===== config.mk =====
export PLATFORM = asap7
export DESIGN_NAME = pid_plant_port
export DESIGN_NICKNAME = d
export VERILOG_FILES = /design/src/rtl/pid_plant_port.sv
export SDC_FILE = /design/constraint.sdc
export NUM_CORES = 1
export LEC_CHECK = 0
export BUFFER_PORTS_ARGS = -buffer_cell BUFx2_ASAP7_75t_R
export CORE_MARGIN = 0.75
export CORE_UTILIZATION = 50
export CORNER = BC
export CTS_CLUSTER_SIZE = 25
export DETAILED_ROUTE_END_ITERATION = 10
export MAX_ROUTING_LAYER = M5
export PLACE_DENSITY = 0.78
export REMOVE_ABC_BUFFERS = 1
export SYNTH_ARGS = -nofsm -noshare
export SYNTH_HDL_FRONTEND = slang
export SYNTH_SLANG_ARGS = --single-unit

===== constraint.sdc =====
# times in ps, capacitances in fF
create_clock -name clk_pid -period 1160 [get_ports clk_pid]
set_input_delay 348 -clock clk_pid [delete_from_list [all_inputs] [get_ports clk_pid]]
set_output_delay 348 -clock clk_pid [all_outputs]
set_load 5 [all_outputs]

===== src/rtl/pid_plant_port.sv =====
// Plant-side port for the time-multiplexed PID loop: quadrature position counters,
// per-channel setpoints, registered error readback and sign/magnitude PWM drivers.
module pid_plant_port #(
    parameter int aw = 1,
    parameter int an = 2**aw,
    parameter int ow = 12,
    parameter int ew = 24
) (
    input  logic            clk_pid,
    input  logic            reset,
    input  logic [aw-1:0]   a,
    input  logic            ce,
    input  logic [ow-1:0]   m_k_in,
    output logic [ew-1:0]   error,
    input  logic            setpoint_wr,
    input  logic [aw-1:0]   setpoint_addr,
    input  logic [ew-1:0]   setpoint_data,
    input  logic [an-1:0]   encoder_a,
    input  logic [an-1:0]   encoder_b,
    output logic [an-1:0]   pwm_out,
    output logic [an-1:0]   dir_out,
    output logic [an-1:0]   glitch
);

    // Last counter value of the PWM period (all ones minus one).
    localparam logic [ow-2:0] CNT_LAST = ~((ow-1)'(1));

    logic [an-1:0] r_a_s1;
    logic [an-1:0] r_a_s2;
    logic [an-1:0] r_b_s1;
    logic [an-1:0] r_b_s2;
    logic [an-1:0] r_a_prev;
    logic [an-1:0] r_b_prev;

    logic [ew-1:0] r_pos [an];
    logic [ew-1:0] r_sp  [an];
    logic [ew-1:0] r_error;
    logic [an-1:0] r_glitch;

    logic [ow-2:0] r_duty_sh  [an];
    logic [ow-2:0] r_duty_act [an];
    logic [an-1:0] r_dir_sh;
    logic [an-1:0] r_dir_act;
    logic [an-1:0] r_dir_out;
    logic [an-1:0] r_pwm;
    logic [ow-2:0] r_cnt;

    logic [an-1:0] w_up;
    logic [an-1:0] w_dn;
    logic [an-1:0] w_bad;
    logic [ow-1:0] w_abs;
    logic [ow-2:0] w_mag;
    logic          w_boundary;

    // Gray-code step decode from previous {A,B} to current {A,B}.
    always_comb begin
        w_up  = '0;
        w_dn  = '0;
        w_bad = '0;
        for (int ch = 0; ch < an; ch++) begin
            w_up[ch] = ({r_a_prev[ch], r_b_prev[ch], r_a_s2[ch], r_b_s2[ch]} == 4'b0001) ||
                       ({r_a_prev[ch], r_b_prev[ch], r_a_s2[ch], r_b_s2[ch]} == 4'b0111) ||
                       ({r_a_prev[ch], r_b_prev[ch], r_a_s2[ch], r_b_s2[ch]} == 4'b1110) ||
                       ({r_a_prev[ch], r_b_prev[ch], r_a_s2[ch], r_b_s2[ch]} == 4'b1000);
            w_dn[ch] = ({r_a_prev[ch], r_b_prev[ch], r_a_s2[ch], r_b_s2[ch]} == 4'b0100) ||
                       ({r_a_prev[ch], r_b_prev[ch], r_a_s2[ch], r_b_s2[ch]} == 4'b1101) ||
                       ({r_a_prev[ch], r_b_prev[ch], r_a_s2[ch], r_b_s2[ch]} == 4'b1011) ||
                       ({r_a_prev[ch], r_b_prev[ch], r_a_s2[ch], r_b_s2[ch]} == 4'b0010);
            w_bad[ch] = (r_a_prev[ch] != r_a_s2[ch]) && (r_b_prev[ch] != r_b_s2[ch]);
        end
    end

    // Magnitude of the most negative input saturates to full duty.
    always_comb begin
        w_abs = m_k_in[ow-1] ? (~m_k_in + 1'b1) : m_k_in;
        w_mag = w_abs[ow-1] ? '1 : w_abs[ow-2:0];
    end

    assign w_boundary = (r_cnt == CNT_LAST);

    always_ff @(posedge clk_pid) begin
        if (reset) begin
            r_a_s1   <= '0;
            r_a_s2   <= '0;
            r_b_s1   <= '0;
            r_b_s2   <= '0;
            r_a_prev <= '0;
            r_b_prev <= '0;
        end else begin
            r_a_s1   <= encoder_a;
            r_a_s2   <= r_a_s1;
            r_b_s1   <= encoder_b;
            r_b_s2   <= r_b_s1;
            r_a_prev <= r_a_s2;
            r_b_prev <= r_b_s2;
        end
    end

    always_ff @(posedge clk_pid) begin
        if (reset) begin
            for (int ch = 0; ch < an; ch++) begin
                r_pos[ch] <= '0;
                r_sp[ch]  <= '0;
            end
            r_glitch <= '0;
            r_error  <= '0;
        end else begin
            for (int ch = 0; ch < an; ch++) begin
                if (w_up[ch]) begin
                    r_pos[ch] <= r_pos[ch] + ew'(1);
                end else if (w_dn[ch]) begin
                    r_pos[ch] <= r_pos[ch] - ew'(1);
                end
                // A glitch seen in the same cycle as the clearing write must survive.
                if (w_bad[ch]) begin
                    r_glitch[ch] <= 1'b1;
                end else if (setpoint_wr && (setpoint_addr == aw'(ch))) begin
                    r_glitch[ch] <= 1'b0;
                end
            end
            if (setpoint_wr) begin
                r_sp[setpoint_addr] <= setpoint_data;
            end
            r_error <= r_sp[a] - r_pos[a];
        end
    end

    always_ff @(posedge clk_pid) begin
        if (reset) begin
            for (int ch = 0; ch < an; ch++) begin
                r_duty_sh[ch]  <= '0;
                r_duty_act[ch] <= '0;
            end
            r_dir_sh  <= '0;
            r_dir_act <= '0;
            r_dir_out <= '0;
            r_pwm     <= '0;
            r_cnt     <= '0;
        end else begin
            if (ce) begin
                r_dir_sh[a]  <= m_k_in[ow-1];
                r_duty_sh[a] <= w_mag;
            end
            r_cnt <= w_boundary ? '0 : r_cnt + 1'b1;
            // Active registers take the shadow values as they stood before any same-cycle ce.
            if (w_boundary) begin
                for (int ch = 0; ch < an; ch++) begin
                    r_duty_act[ch] <= r_duty_sh[ch];
                end
                r_dir_act <= r_dir_sh;
            end
            for (int ch = 0; ch < an; ch++) begin
                r_pwm[ch] <= (r_cnt < r_duty_act[ch]);
            end
            r_dir_out <= r_dir_act;
        end
    end

    assign error   = r_error;
    assign glitch  = r_glitch;
    assign pwm_out = r_pwm;
    assign dir_out = r_dir_out;

endmodule


Yosys cells after proc, flatten, opt, wreduce, memory -nomap -nowiden
Memories as Yosys holds them, arrays and structs flattened.
Cells that the tools add are included.
{"block": "op_classes", "magnitude_cmp": 4, "n_eq_ne": 21, "mux": 46, "reduce_logical": 22, "n_bitwise": 8, "addsub": 7}
{"operator": "24-bit two-way mux", "n": 5}
{"operator": "24-bit by 1-bit adder with 24-bit output (second input constant)", "n": 2}
{"operator": "24-bit by 1-bit subtractor with 24-bit output (second input constant)", "n": 2}
{"operator": "11-bit two-way mux", "n": 4}
{"operator": "1-bit two-way mux", "n": 34}
{"operator": "4-bit equality test (second input constant)", "n": 8}
{"operator": "24-bit OR reduction", "n": 1}
{"operator": "24-bit subtractor", "n": 1}
{"operator": "11-bit less-than comparator", "n": 2}
{"operator": "4-bit by 3-bit equality test with 1-bit output (second input constant)", "n": 4}
{"operator": "12-bit by 1-bit adder with 12-bit output (second input constant)", "n": 1}
{"operator": "1-bit logical OR", "n": 12}
{"operator": "12-bit two-way mux", "n": 1}
{"operator": "12-bit inverter", "n": 1}
{"operator": "11-bit by 1-bit adder with 11-bit output (second input constant)", "n": 1}
{"operator": "11-bit equality test (second input constant)", "n": 1}
{"operator": "11-bit OR reduction", "n": 1}
{"operator": "4-bit by 1-bit equality test with 1-bit output (second input constant)", "n": 2}
{"operator": "4-bit by 2-bit equality test with 1-bit output (second input constant)", "n": 2}
{"operator": "1-bit OR", "n": 6}
{"operator": "1-bit logical AND", "n": 5}
{"operator": "1-bit inequality test", "n": 4}
{"operator": "2-bit nonzero test", "n": 2}
{"operator": "2-bit bitwise mux", "n": 1}
{"operator": "5 further kinds", "n": 5}
{"block": "totals", "input_bits": 46, "n_memories": 4, "mem_bits_rw": 140, "regBits": 57}
{"name": "r_pos", "depth": 2, "word_bits": 24, "rd": 3, "rd_clocked_by_memory_dff": 0, "wr": 2, "line_no": "35", "rtl": "logic [ew-1:0] r_pos [an];"}
{"name": "r_sp", "depth": 2, "word_bits": 24, "rd": 1, "rd_clocked_by_memory_dff": 0, "wr": 2, "line_no": "36", "rtl": "logic [ew-1:0] r_sp [an];"}
{"name": "r_duty_act", "depth": 2, "word_bits": 11, "rd": 2, "rd_clocked_by_memory_dff": 0, "wr": 2, "line_no": "41", "rtl": "logic [ow-2:0] r_duty_act [an];"}
{"name": "r_duty_sh", "depth": 2, "word_bits": 11, "rd": 2, "rd_clocked_by_memory_dff": 0, "wr": 2, "line_no": "40", "rtl": "logic [ow-2:0] r_duty_sh [an];"}

Depth between registers and ports, before layout
Gate-level depths: netlist (run 1).
{"block": "depth", "depth_word": 9, "depth_mapped": 16, "ltp_nobuf": 13}

Worst setup path after synthesis (run 1)
Ideal clock, no wire load.
{"block": "synth_path", "kind": "input-to-reg", "startpoint": "input port reset", "endpoint": "memory r_pos[0][22]", "t_arrival_ps": 694.5, "path_stages": 15, "required_ps": 1145.0, "slack_ps": 450.5, "path_cell_list": "OR3x2 INVx3 BUFx2 BUFx2 BUFx2 FAx1 AND4x1 OR4x1 AO22x1 AO221x1 AO21x1 OR3x1 AO21x1 XOR2x2 AND2x2"}
{"element": "from (decl)", "line_no": "10", "rtl": "input logic reset,"}
{"element": "to (decl)", "line_no": "35"}

==> qor.txt, run 1 <==
Run status = finished clean
Die area = 424 µm²
Detailed Route Iter0 Violations = 360
Row Count = 70
Largest net degree at the start of global routing = 59
CTS root buffer = BUFx4_ASAP7_75t_R
Period utilisation layout = 60.5%
Routed via count = 12.8k
Cell area power density = 4000 nW/µm²
Reg2Reg Depth = 13
Number of buffers inserted to repair setup after CTS = 0
Vias in the first global route = 11.3k
Worst max-slew margin expressed relative to the limit = 38.8%
Final RePlAce weighted congestion = 0.621
Worst Hold Launch = r_a_s1[1]
Critical-path top delay cell = INVx3_ASAP7_75t_R
ANT cells = 0
Chip height = 20.6 µm
Area of the multi-input gates = 109 µm²
Series of cell instances along the critical path = BUFx2 -> OR3x2 -> INVx3 -> FAx1 -> AND4x1 -> OR4x1 -> AO22x1 -> AO221x1 -> AO21x1 -> OR3x1 -> AO21x1 -> XOR2x2 -> AND2x2
WHS Endpoint = r_a_s2[1]
Synthesis warning total = 1
Port Buffers = 75
Register area = 57.4 µm²
Maximum clock frequency = 1430 MHz
Critical path required time = 1214 ps
Destination of the worst register-to-register timing path = r_pos[0][22]
Top cell by count, worst path = AO21x1_ASAP7_75t_R
Synthesized cell area = 182 µm²
Slew @ Worst Pin = 196 ps
Relative area change from synthesis to final layout = 4.57%
Most frequent cells after synthesis = DFFHQNx1_ASAP7_75t_R, INVx1_ASAP7_75t_R, NAND2x1_ASAP7_75t_R
Final TNS setup = 0 ps
Wire length per cell = 2.20 µm
Critical Path Source Type = input pin
Largest area contributor in the synthesized netlist = DFFHQNx1_ASAP7_75t_R
Later-pin clock latency in the skew report = 67 ps
Wire length on M2 = 1.42 mm
Starting density of the core = 50.6%
Maximum fanout count along the critical path = 43
Final-stage net count = 1,495
Slowest Stage Delay on Critical Path = 63 ps
Number of synthesized register bits = 197
Antenna-violating nets left = 0
Synthesized area divided by synthesized cell count = 0.125 µm²
Fill cell instance count of the final layout = 1,788
Number of iterations in the first detailed-routing pass = 4
Final-report setup violation count = 0
Portion of the post-synthesis area used by sequential elements = 31.5%
Bufs on Longest Clock Path = 2
Reg2reg start = r_a_s2[0]
I/O pin count = 76
Slack of the worst reg-to-reg path = 666 ps
Crit Path Class = in -> reg
Amount of wire on M4 after detailed routing = 299 µm
Layout cell share with drive strength beyond 1 = 33.0%
Total M3 wirelength after detailed routing = 1.72 mm
CTS Buf Count = 17
IR drop worst, VDD = 0.00147 V
Die W = 20.6 µm
Setup repair after global routing missed its margin = no
Post-cts sizing count = 0
Cts-stage hold buffer count = 0
Final critical-path required period = 701 ps
Clock transition time at the flip-flop clock pins of the worst setup and hold paths = 14 ps
Number of levels the H-tree was split into = 4
Max-Cap Viols = 0
Yosys cell types = 46
Placeable core region = 360 µm²
Synth Flop Type = DFFHQNx1_ASAP7_75t_R
Post-synthesis cell count = 1,453
CTS tree = built
Final HPWL DP = 2.57 mm
Cell types occupying the most area after synthesis = DFFHQNx1_ASAP7_75t_R, XNOR2x2_ASAP7_75t_R, NAND2x1_ASAP7_75t_R
Number of hold-slack violations in the final timing report = 0
Clock sink count = 197
Cell with the most instances after synthesis = DFFHQNx1_ASAP7_75t_R
Total Routing Usage GR = 12.9%
Wire length of the first global-routing pass = 5.59 mm
Fin util = 52.9%
Share of async-settable or async-resettable flops after synthesis = 0%
Total grt overflow = 0
WP data arrival = 755 ps
Post-Route WL = 3.53 mm
Vias per Instance = 8.00
Kind of end point of the critical path = flip-flop
Worst clock skew = 6.14 ps
Count of final max-slew check failures = 0
Number of remaining DRC errors = 0
Proportion of netlist area held by the largest area contributor = 31.5%
Leak pwr = 0.125 µW
Worst hold path type = reg -> reg
Instance count along the most critical hold path = 1
## power breakdown
part / internal [µW] / switching, µW
registers: 285 / 24.7
logic: 117 / 115
clock network: 114 / 107
total: 516 / 247
## through the flow
stage | power [µW] | cell area, µm² | worst slack, ps | cells | hold WS, ps
floorplan | 512 | 174 | 443 | 1350 | 32.4
global placement | 546 | 184 | 400 | 1568 | 33.9
detailed placement | 549 | 184 | 397 | 1568 | 33.6
CTS | 764 | 191 | 468 | 1599 | 34.5
global route | 782 | 191 | 452 | 1599 | 36.0
finish | 763 | 191 | 459 | 1599 | 34.0
## registers in the layout, indices dropped and copies added (netlist names)
name	cells
r_a_s1	2
r_a_prev	2
r_a_s2	2
pwm_out	2
r_b_s1	2
error	24
r_pos	48
r_duty_act	22
r_b_prev	2
dir_out	2
r_b_s2	2
r_cnt	11
r_duty_sh	22
r_dir_sh	2
glitch	2
r_dir_act	2
r_sp	48
## area by class of cell
class / count / share of cell area, %
clock buffer: 20 / 2.26
sequential: 197 / 30.1
tap: 140 / 2.14
inverter: 169 / 3.91
timing repair buffer: 78 / 3.01
clock inverter: 11 / 1.07
multi-input combinational: 984 / 57.5
## worst max-delay path by stage
stage / slack [ps] / endpoint / start / cells past startpoint
finish: 459 / r_pos[0][22] / reset / 13
detailed placement: 397 / r_pos[0][22] / reset / 13
global route: 452 / r_pos[0][22] / reset / 13
global placement: 400 / r_pos[0][22] / reset / 13
floorplan: 443 / r_pos[0][22] / reset / 12
CTS: 468 / r_pos[0][22] / reset / 13
## layer usage
metal | vias to the layer above | track usage [%] | share of wire, %
M1 | 5038 | - | -
M2 | 6949 | 24.0 | 40
M6 | 0 | - | 0
M4 | 90 | 2.14 | 8.5
M3 | 717 | 20.0 | 49
M7 | - | - | 0
M5 | 0 | 2.11 | 2.4
## kinds of logic (layout without fill, tap and decap cells)
group                    Yosys count  in the layout  share of synthesized area [%]
buffers and inverters            272            278                           8.39
flip-flops                       197            197                           31.5
XOR/XNOR                         100            100                           8.83
AND/OR/NAND/NOR                  443            443                           22.3
adder cells (fa/ha/maj)           27             27                           2.02
AO/OA/AOI/OAI                    414            414                           26.9
## critical path, delay by kind of cell
| kind | cells | cell delay, ps |
|---|---|---|
| buf+inv | 2 | 75 |
| compound gates | 4 | 98 |
| simple gates | 5 | 144 |
| fa+ha+maj | 1 | 50 |
| xor+xnor | 1 | 24 |
## cells in the final DEF (no fill, tap or decap), drive strengths merged
cell | synthesis | routed
AND2 | 83 | 83
AND3 | 76 | 76
AND4 | 26 | 26
AND5 | 7 | 7
AO21 | 84 | 84
AO211 | 5 | 5
AO22 | 64 | 64
AO221 | 22 | 22
AO32 | 15 | 15
AOI21 | 30 | 30
AOI211 | 2 | 2
AOI22 | 7 | 7
BUF | 103 | 98
CKINVDC | 0 | 4
DFFHQN | 197 | 197
FA | 2 | 2
INV | 169 | 176
MAJ | 25 | 25
NAND2 | 98 | 98
NAND3 | 3 | 3
NOR2 | 50 | 50
NOR3 | 3 | 3
OA21 | 56 | 56
OA211 | 62 | 62
OA22 | 1 | 1
OA31 | 4 | 4
OAI21 | 26 | 26
OAI22 | 36 | 36
OR2 | 23 | 23
OR3 | 44 | 44
OR4 | 22 | 22
OR5 | 8 | 8
XNOR2 | 77 | 77
XOR2 | 23 | 23
Power figures use the tool's default switching activity.
==> inputs of run 2 (changes only) <==
- ABC_AREA: default -> 1
- clock period: 1160 -> 720 ps (I/O delays scaled with it)
==> run 2 against run 1 <==
Effect of this change:
- via count is 2.8% lower
- cell area is 3.6% higher
- die area is 1.4% higher
- setup slack worse by 260 ps
- synthesized area is 1.6% higher
- clock-buffer cell count is 3 higher
- clock power is 64% higher
- clock skew is 0.78 ps lower
- critical path depth is 1 lower
- utilization is 0.65 points higher
- largest power group unchanged
==> qor.txt, run 2 <==
Die area = 430 µm² (+1.4%)
Post-cts sizing count = 0 (unchanged)
Combinational family with the most area after synthesis = compound AO/OA/AOI/OAI gates
Run status = finished clean
Post-synthesis cell count = 1,562 (+7.5%)
Bufs on Longest Clock Path = 2 (unchanged)
Antenna-violating nets left = 0 (unchanged)
Final total power = 1210 µW (+58%)
IR drop worst, VDD = 0.00216 V (+47%)
Placeable core region = 369 µm² (+2.3%)
Worst clock skew = 5.36 ps (-0.784 ps)
Synthesized cell area = 185 µm² (+1.6%)
Routed via count = 12.4k (-2.8%)
Critical-path top delay cell = NAND2x2_ASAP7_75t_R
Worst max-slew margin expressed relative to the limit = 12.6% (-26 points)
Largest area contributor in the synthesized netlist = DFFHQNx1_ASAP7_75t_R
Number of iterations in the first detailed-routing pass = 4 (unchanged)
Slowest Stage Delay on Critical Path = 83 ps (+21 ps)
Slew @ Worst Pin = 280 ps (+83.8 ps)
Later-pin clock latency in the skew report = 67 ps (about the same)
Starting density of the core = 50.2% (-0.37 points)
Count of final max-slew check failures = 0 (unchanged)
CTS Buf Count = 17 (unchanged)
Number of buffers inserted to repair setup after CTS = 0 (unchanged)
Number of synthesized register bits = 197 (unchanged)
Most frequent cells after synthesis = INVx1_ASAP7_75t_R, DFFHQNx1_ASAP7_75t_R, NOR2x1_ASAP7_75t_R
Largest net degree at the start of global routing = 93 (+58%)
Fin util = 53.5% (+0.65 points)
Final RePlAce weighted congestion = 0.658 (+6.0%)
Vias in the first global route = 12.0k (+5.5%)
Compound-gate portion of the synthesized area = 28.6% (+1.7 points)
Worst hold path type = reg -> reg
Setup repair after global routing missed its margin = no
Total grt overflow = 0 (unchanged)
Yosys cell types = 41 (-11%)
Max-Cap Viols = 0 (unchanged)
Share of async-settable or async-resettable flops after synthesis = 0% (unchanged)
Cell types occupying the most area after synthesis = DFFHQNx1_ASAP7_75t_R, INVx1_ASAP7_75t_R, AO22x1_ASAP7_75t_R
Maximum fanout count along the critical path = 37 (-14%)
Period utilisation layout = 72.1%
Final critical-path required period = 519 ps
Vias per Instance = 7.05 (-12%)
Critical path required time = 779 ps (-434 ps)
Cell with the most instances after synthesis = INVx1_ASAP7_75t_R
Wire length of the first global-routing pass = 5.59 mm (+0.13%)
Post-Route WL = 3.46 mm (-1.9%)
Cts-stage hold buffer count = 0 (unchanged)
WP data arrival = 578 ps (-177 ps)
Worst setup slack after placement = 140 ps (-258 ps)
Top cell by count, worst path = NAND2x1_ASAP7_75t_R
Number of remaining DRC errors = 0 (unchanged)
Layout cell share with drive strength beyond 1 = 23.5% (-9.5 points)
Area share of fa/ha/maj cells after synthesis = 0.362% (-1.7 points)
Die W = 20.7 µm (+0.71%)
Final-report setup violation count = 0 (unchanged)
Number of hold-slack violations in the final timing report = 0 (unchanged)
Buf+Inv Stages, Crit Path = 3 (+1)
Most common library cell in the layout ignoring fill and taps = INVx1_ASAP7_75t_R
Detailed Route Iter0 Violations = 174 (-52%)
Critical Path Source Type = input pin
Most frequent cells in the layout = INVx1_ASAP7_75t_R, DFFHQNx1_ASAP7_75t_R, NOR2x1_ASAP7_75t_R
Clock sink count = 197 (unchanged)
Kind of end point of the critical path = flip-flop
Wire length per cell = 1.96 µm (-11%)
Clock transition time at the flip-flop clock pins of the worst setup and hold paths = 15 ps (about the same)
Cell area power density = 6110 nW/µm² (+53%)
Port Buffers = 75 (unchanged)
Final-stage net count = 1,657 (+11%)
Leak pwr = 0.125 µW (+0.55%)
XOR/XNOR share of the synthesized area = 7.23% (-1.6 points)
Maximum clock frequency = 1930 MHz
Relative area change from synthesis to final layout = 6.63%
CTS root buffer = BUFx4_ASAP7_75t_R
Portion of the post-synthesis area used by sequential elements = 31.0% (-0.48 points)
Number of levels the H-tree was split into = 4 (unchanged)
Chip height = 20.7 µm (+0.71%)
Synthesized area divided by synthesized cell count = 0.118 µm² (-5.5%)
Simple-gate share of the synthesized area = 23.2% (+0.92 points)
CTS tree = built
Series of cell instances along the critical path = BUFx2 -> INVx2 -> NAND2x2 -> XOR2x2 -> NAND2x2 -> INVx1 -> NAND2x1 -> NOR2x2 -> NAND2x1 -> NAND2x1 -> XOR2x1 -> AO21x2
Cell family contributing the most delay on the critical path = simple AND/OR/NAND/NOR gates
Final critical-path setup slack = 201 ps (-258 ps)
Crit Path Class = in -> reg
Total Routing Usage GR = 13.0% (+0.053 points)
Synthesis warning total = 1 (unchanged)
Final TNS setup = 0 ps (unchanged)
I/O pin count = 76 (unchanged)
ANT cells = 0 (unchanged)
Synth Flop Type = DFFHQNx1_ASAP7_75t_R
Final HPWL DP = 2.79 mm (+8.5%)
Row Count = 71 (+1.4%)
Cell area after placement = 191 µm² (+3.7%)
Proportion of netlist area held by the largest area contributor = 31.0% (-0.48 points)
Design area = 197 µm² (+3.6%)
==> run 2: cell types whose count changed in the layout (fill, tap and decap cells not counted), sizes merged, moves of 60 or more <==
| cell | previous run | this run |
|---|---|---|
| NOR2 | 50 | 139 |
| OA211 | 62 | 2 |
| XNOR2 | 77 | 13 |
| OAI21 | 26 | 93 |
| INV | 176 | 313 |
==> run 2: worst paths after layout <==
kind                   from      endpoint  slack [ps]  cells past startpoint
setup / recovery      reset  r_pos[0][15]         201                     12
setup reg to reg  r_b_s2[0]  r_pos[0][15]         367                     12
hold / removal    r_a_s1[0]     r_a_s2[0]          30                      1
hold reg to reg   r_a_s1[0]     r_a_s2[0]          30                      1
==> run 2: worst register-to-register path, stage delays in order (launching register included) <==
cell	delay (ps)
DFFHQNx1_ASAP7_75t_R	53
XOR2x1_ASAP7_75t_R	27
NOR2x2_ASAP7_75t_R	29
NAND2x2_ASAP7_75t_R	67
XOR2x2_ASAP7_75t_R	56
NAND2x2_ASAP7_75t_R	17
INVx1_ASAP7_75t_R	9
NAND2x1_ASAP7_75t_R	15
NOR2x2_ASAP7_75t_R	16
NAND2x1_ASAP7_75t_R	14
NAND2x1_ASAP7_75t_R	10
XOR2x1_ASAP7_75t_R	18
AO21x2_ASAP7_75t_R	18
==> run 2: area by class of cell <==
class / instances / area, µm²
clock buffer: 23 / 4.78
clock inverter: 8 / 1.55
fill: 1854 / 171
inverter: 308 / 13.5
multi-input combinational: 1006 / 110
sequential: 197 / 57.4
tap: 142 / 4.14
timing repair buffer: 79 / 5.88
==> run 2: routing by layer <==
metal	wire (µm)	vias to the layer above	share of wire [%]	GRT usage [%]
M6	0	0	0	-
M5	65	0	1.9	2.17
M3	1860	530	54	22.5
M7	0	-	0	-
M2	1300	6699	38	21.5
M1	-	5138	-	-
M4	232	69	6.7	1.93
==> run 2: report_power, final <==
part | leakage, µW | switching, µW | total (µW) | internal (µW)
logic | 0.0879 | 209 | 361 | 153
registers | 0.0321 | 22.8 | 482 | 459
clock network | 0.00532 | 166 | 362 | 196
total | 0.125 | 398 | 1210 | 808
==> run 2: per-stage QoR <==
step | hold slack [ps] | std cells
after floorplan | 32.4 | 1511
after global placement | 33.0 | 1732
after detailed placement | 33.1 | 1732
after CTS | 30.6 | 1763
after global routing | 31.1 | 1763
final | 29.8 | 1763
==> run 2: cell families (layout without fill, tap and decap cells) <==
family	after synthesis	in the layout
AOI/OAI and AO/OA	463	463
DFF	197	197
xor gates and xnor gates	83	83
and+or+nand+nor	456	456
adders and majority gates	4	4
buffers and inverters	359	418
